`src/rtl/line_window_gen.sv`:
```
// line_window_gen: shifts aligned columns into a LINE_NUM x WIN_W pixel window with valid/line/frame markers.
// Optional win_x/win_y coordinate outputs when LINE_WINDOW_COORD_EN is defined.
module line_window_gen #(
  parameter int DATA_WIDTH   = 14,
  parameter int LINE_NUM     = 3,
  parameter int WIN_W        = 3,
  parameter int IMAGE_WIDTH  = 240,
  parameter int IMAGE_HEIGHT = 12
) (
  input  logic                                clk,
  input  logic                                rst,
  input  logic [LINE_NUM*DATA_WIDTH-1:0]       data_in,
  input  logic                                datain_valid,
  output logic [LINE_NUM*WIN_W*DATA_WIDTH-1:0] window_out,
  output logic                                window_valid,
  output logic                                line_end,
  output logic                                frame_end
`ifdef LINE_WINDOW_COORD_EN
  ,
  output logic [$clog2(IMAGE_WIDTH)-1:0]      win_x,
  output logic [$clog2(IMAGE_HEIGHT)-1:0]     win_y
`endif
);
  localparam int LW = LINE_NUM*DATA_WIDTH;
  localparam int OW = WIN_W*LW;
  localparam int CW = $clog2(IMAGE_WIDTH);
  localparam int RW = $clog2(IMAGE_HEIGHT);
  // column c occupies bits [c*LW +: LW], so the store already has window_out's layout
  logic [OW-1:0] col_q, col_d, window_q, window_d;
  logic [CW-1:0] col_cnt_q, col_cnt_d;
  logic [RW-1:0] row_cnt_q, row_cnt_d;
  logic          valid_q, valid_d, line_end_q, line_end_d, frame_end_q, frame_end_d;
  logic          col_last, row_last, win_beat;
  always_comb begin
    col_last    = col_cnt_q == CW'(IMAGE_WIDTH-1);
    row_last    = row_cnt_q == RW'(IMAGE_HEIGHT-LINE_NUM);
    win_beat    = datain_valid && col_cnt_q >= CW'(WIN_W-1);
    col_d       = datain_valid ? {data_in, col_q[OW-1:LW]} : col_q;
    col_cnt_d   = datain_valid ? (col_last ? '0 : col_cnt_q + CW'(1)) : col_cnt_q;
    row_cnt_d   = (datain_valid && col_last) ? (row_last ? '0 : row_cnt_q + RW'(1)) : row_cnt_q;
    window_d    = win_beat ? col_d : window_q;
    valid_d     = win_beat;
    line_end_d  = win_beat && col_last;
    frame_end_d = win_beat && col_last && row_last;
  end
  always_ff @(posedge clk) begin
    if (rst) begin
      col_q       <= '0;
      col_cnt_q   <= '0;
      row_cnt_q   <= '0;
      window_q    <= '0;
      valid_q     <= 1'b0;
      line_end_q  <= 1'b0;
      frame_end_q <= 1'b0;
    end else begin
      col_q       <= col_d;
      col_cnt_q   <= col_cnt_d;
      row_cnt_q   <= row_cnt_d;
      window_q    <= window_d;
      valid_q     <= valid_d;
      line_end_q  <= line_end_d;
      frame_end_q <= frame_end_d;
    end
  end
  assign window_out   = window_q;
  assign window_valid = valid_q;
  assign line_end     = line_end_q;
  assign frame_end    = frame_end_q;
`ifdef LINE_WINDOW_COORD_EN
  logic [CW-1:0] x_q, x_d;
  logic [RW-1:0] y_q, y_d;
  always_comb begin
    x_d = win_beat ? col_cnt_q - CW'(WIN_W-1) : x_q;
    y_d = win_beat ? row_cnt_q : y_q;
  end
  always_ff @(posedge clk) begin
    if (rst) begin
      x_q <= '0;
      y_q <= '0;
    end else begin
      x_q <= x_d;
      y_q <= y_d;
    end
  end
  assign win_x = x_q;
  assign win_y = y_q;
`endif
endmodule

```
`config.mk`:
```
export PLATFORM = asap7
export DESIGN_NAME = line_window_gen
export DESIGN_NICKNAME = d
export VERILOG_FILES = /design/src/rtl/line_window_gen.sv
export SDC_FILE = /design/constraint.sdc
export NUM_CORES = 1
export LEC_CHECK = 0
export BUFFER_PORTS_ARGS = -buffer_cell BUFx2_ASAP7_75t_R
export CORE_ASPECT_RATIO = 0.6
export CORE_MARGIN = 0.75
export CORE_UTILIZATION = 55
export CORNER = TC
export DETAILED_ROUTE_END_ITERATION = 10
export MAX_ROUTING_LAYER = M5
export PLACE_DENSITY = 0.92
export SYNTH_ARGS = -nofsm -noshare
export SYNTH_HDL_FRONTEND = slang
export SYNTH_SLANG_ARGS = --single-unit
```
`constraint.sdc`:
```
# times in ps, capacitances in fF
create_clock -name clk -period 590 [get_ports clk]
set_input_delay 59 -clock clk [delete_from_list [all_inputs] [get_ports clk]]
set_output_delay 59 -clock clk [all_outputs]
set_load 0.5 [all_outputs]
```
==> parameters.txt <==
Parameter                              Value

Floorplanning
  Y dimension of the die ... 13.44 um
  Number of placement rows ... 44
  Initial core utilization ... 55.39%
  Area of the die ... 287.7 um^2
  Number of ports placed on the die boundary ... 174
  Die outline width ... 21.41 um
  Floorplan Core Area ... 236.1 um^2

Critical path
  Nature of the critical path endpoint ... flip-flop
  Crit path DAT ... 466 ps
  Capturing point of the worst reg2reg path ... window_out[121]$_SDFFE_PP0P_
  Crit Path Max Fanout ... 86
  Reg2Reg Launch Point ... col_cnt_q[7]$_SDFFE_PP0P_
  Kind of critical path ... reg -> reg
  Reg2reg setup slack ... 209 ps
  Startpoint types ... flip-flop
  Critical Path RT ... 675 ps
  Worst R2R Path Depth ... 5

STA
  Share of the cycle needed by the critical path after routing ... 64.59%
  Worst slew slack as a fraction of its limit ... 23.71%
  Worst-case clock skew ... 7.831 ps
  Number of endpoints failing setup at the final stage ... 0
  Final-layout setup total negative slack ... 0 ps
  Fmax ... 2624 MHz
  Hold slack final ... 13.06 ps
  Total count of hold-check failures in the final report ... 0
  Least setup slack across all paths after layout ... 208.9 ps
  Time the worst path needs with I/O delays and setup ... 381.1 ps
  Measured slew at the worst slew-check pin ... 244.1 ps
  Unrepaired setup endpoints after global routing ... no
  Final Max Slew Viols ... 0

Global routing
  Overall Global Routing Usage ... 12.07%
  First-pass GRT wire length ... 3.636 mm
  Vias in the first global route ... 7901
  Highest-utilization routing layer at the global route stage ... M2
  M2 routing resource usage after global routing ... 23.50%
  Pin count of the biggest net entering global routing ... 110
  Global Route M4 Usage ... 3.073%
  Leftover overflow at the end of global routing ... 0
  M3 capacity usage during global routing ... 16.41%

Power
  IR Drop Worst-Case VDD ... 2.366 mV
  Ratio of total power to cell area ... 6386 nW/um^2
  Leakage power of the design ... 136.3 nW

Placement
  Pre-CTS WS ... 229.4 ps
  Placed insts ... 1192
  DP Wirelength ... 1.451 mm
  PortBufs ... 173
  GPL Wtd Cong ... 0.5530

Run status
  Status ... finished, final reports clean

Detailed routing
  First drt pass iteration count ... 4
  Wire length reported by the detailed router ... 2.243 mm
  DRC Markers ... 0
  Vias per Instance ... 6.851
  Total number of vias ... 8763
  Number of nets with antenna violations after detailed routing ... 0
  Routed len/inst ... 1.754 um
  Violation count after the first detailed-routing iteration ... 278

Synthesis
  Post-synthesis instance area ... 130.8 um^2
  Part of the Yosys area used for sequential elements ... 50.18%
  Yosys reg bits ... 225
  Area share of the largest cell type after synthesis ... 50.18%
  Nets in the synthesized netlist ... 1045
  Cell type with the largest total area after synthesis ... DFFHQNx1_ASAP7_75t_R
  Synth Area per Inst ... 0.1308 um^2
  Main area contributors after synthesis ... DFFHQNx1_ASAP7_75t_R (50%), OA211x2_ASAP7_75t_R (19%), NAND2x1_ASAP7_75t_R (15%)
  Number of unique standard cell types used by synthesis ... 25
  Number of instances in the synthesized netlist ... 1000
  Number of warnings printed during yosys synthesis ... 1

Worst hold path
  Beginning of the worst hold path ... data_in[10]
  Type of the worst min-delay path ... in -> reg
  Endpoint of the worst hold path ... window_out[94]$_SDFFE_PP0P_
  Worst hold path cell count ... 3

Layout
  Commonest non-fill, non-tap cell in the layout ... DFFHQNx1_ASAP7_75t_R
  Post-layout instance count excluding filler cells ... 1279
  N_diodes ... 0
  Fraction of layout instances using a drive strength above 1 ... 41.14%
  Most frequent cells in the layout ... DFFHQNx1_ASAP7_75t_R (225), BUFx2_ASAP7_75t_R (224), INVx1_ASAP7_75t_R (222)
  NumNets Final ... 1220
  Growth of design area from synthesis to finish ... 14.07%

Clock tree
  CTS H-tree depth ... 1
  CTS tree ... done
  Latest clock arrival within the worst-skew pair ... 96 ps
  CTS buffer count ... 25
  Maximum root-to-sink buffer count ... 3
  Clock edge transition at the registers on the reported setup and hold paths ... 16 ps
  TritonCTS Sinks ... 225
  Post-CTS setup buffers ... 0
  Library cell used as clock root buffer ... BUFx4_ASAP7_75t_R

Run
  Maximum Capacitance Violations ... 0
==> stage by stage <==
stage	area (um^2)	utilization (%)	power [mW]
2_1_floorplan	130.8	-	0.6058
3_3_place_gp	140.0	59.30	0.6284
3_5_place_dp	140.0	59.30	0.6302
4_1_cts	149.1	63.15	0.9541
5_1_grt	149.2	63.18	0.9778
6_report	149.2	63.18	0.9524
==> cells by family after synthesis <==
group,synth area share [%]
AO/OA/AOI/OAI,20.06
XOR/XNOR,0.1227
buffers and inverters,12.88
flip-flops,50.18
AND/OR/NAND/NOR,16.76
==> repair_timing <==
item	in CTS	in global routing
hold buffers	43	1
hold endpoints to repair	87	1
resized for setup	0	0
==> cell type report <==
type,count,area (um^2)
clock buffer,42,5.876
clock inverter,1,0.07290
fill,1121,86.93
inverter,224,9.856
multi-input combinational,475,48.32
sequential,225,65.61
tap,88,2.566
timing repair buffer,224,16.85
==> Yosys cell counts (all sizes together) <==
| master | number |
|---|---|
| OR5 | 3 |
| AND3 | 9 |
| AND5 | 2 |
| OAI22 | 1 |
| AO32 | 1 |
| XOR2 | 1 |
| OA211 | 211 |
| BUF | 76 |
| DFFHQN | 225 |
| NOR2 | 4 |
| AOI21 | 4 |
| OR2 | 3 |
| AND2 | 2 |
| OA21 | 3 |
| OAI21 | 2 |
| NAND2 | 217 |
| OR3 | 3 |
| AND4 | 5 |
| INV | 224 |
| AO21 | 4 |
==> worst max path at each step <==
stage | endpoint | slack, ps | cells after the start | startpoint
3_5_place_dp | row_cnt_q[2]$_SDFFE_PP0P_ | 229 | 6 | datain_valid
5_1_grt | window_out[121]$_SDFFE_PP0P_ | 215 | 5 | col_cnt_q[7]$_SDFFE_PP0P_
3_3_place_gp | row_cnt_q[2]$_SDFFE_PP0P_ | 233 | 6 | datain_valid
2_1_floorplan | window_out[46]$_SDFFE_PP0P_ | 343 | 6 | col_cnt_q[7]$_SDFFE_PP0P_
4_1_cts | window_out[121]$_SDFFE_PP0P_ | 235 | 5 | col_cnt_q[7]$_SDFFE_PP0P_
6_report | window_out[121]$_SDFFE_PP0P_ | 209 | 5 | col_cnt_q[7]$_SDFFE_PP0P_
==> metal layers <==
metal / vias up / wire [um]
M7: - / 0
M5: 0 / 111
M6: 0 / 0
M2: 4601 / 930
M4: 129 / 223
M1: 3541 / -
M3: 492 / 976
==> registers in the layout, summed over array words and instances, names as in the netlist <==
| name | cells |
|---|---|
| row_cnt_q | 4 |
| col_q | 84 |
| frame_end | 1 |
| line_end | 1 |
| window_out | 126 |
| window_valid | 1 |
| col_cnt_q | 8 |
==> where the power goes <==
| part | internal [mW] | switching (mW) | leakage [nW] |
|---|---|---|---|
| logic | 0.0620 | 0.0518 | 78.5 |
| registers | 0.488 | 0.0194 | 50.2 |
| clock network | 0.180 | 0.151 | 7.63 |
| total | 0.730 | 0.222 | 136 |
==> worst max-delay path, cell delays in order (launching register included) <==
cell                  delay, ps
DFFHQNx1_ASAP7_75t_R         75
AND4x1_ASAP7_75t_R           41
AO21x2_ASAP7_75t_R           76
BUFx10_ASAP7_75t_R           66
NAND2x1_ASAP7_75t_R          18
OA211x2_ASAP7_75t_R          40
Power figures use the tool's default switching activity.
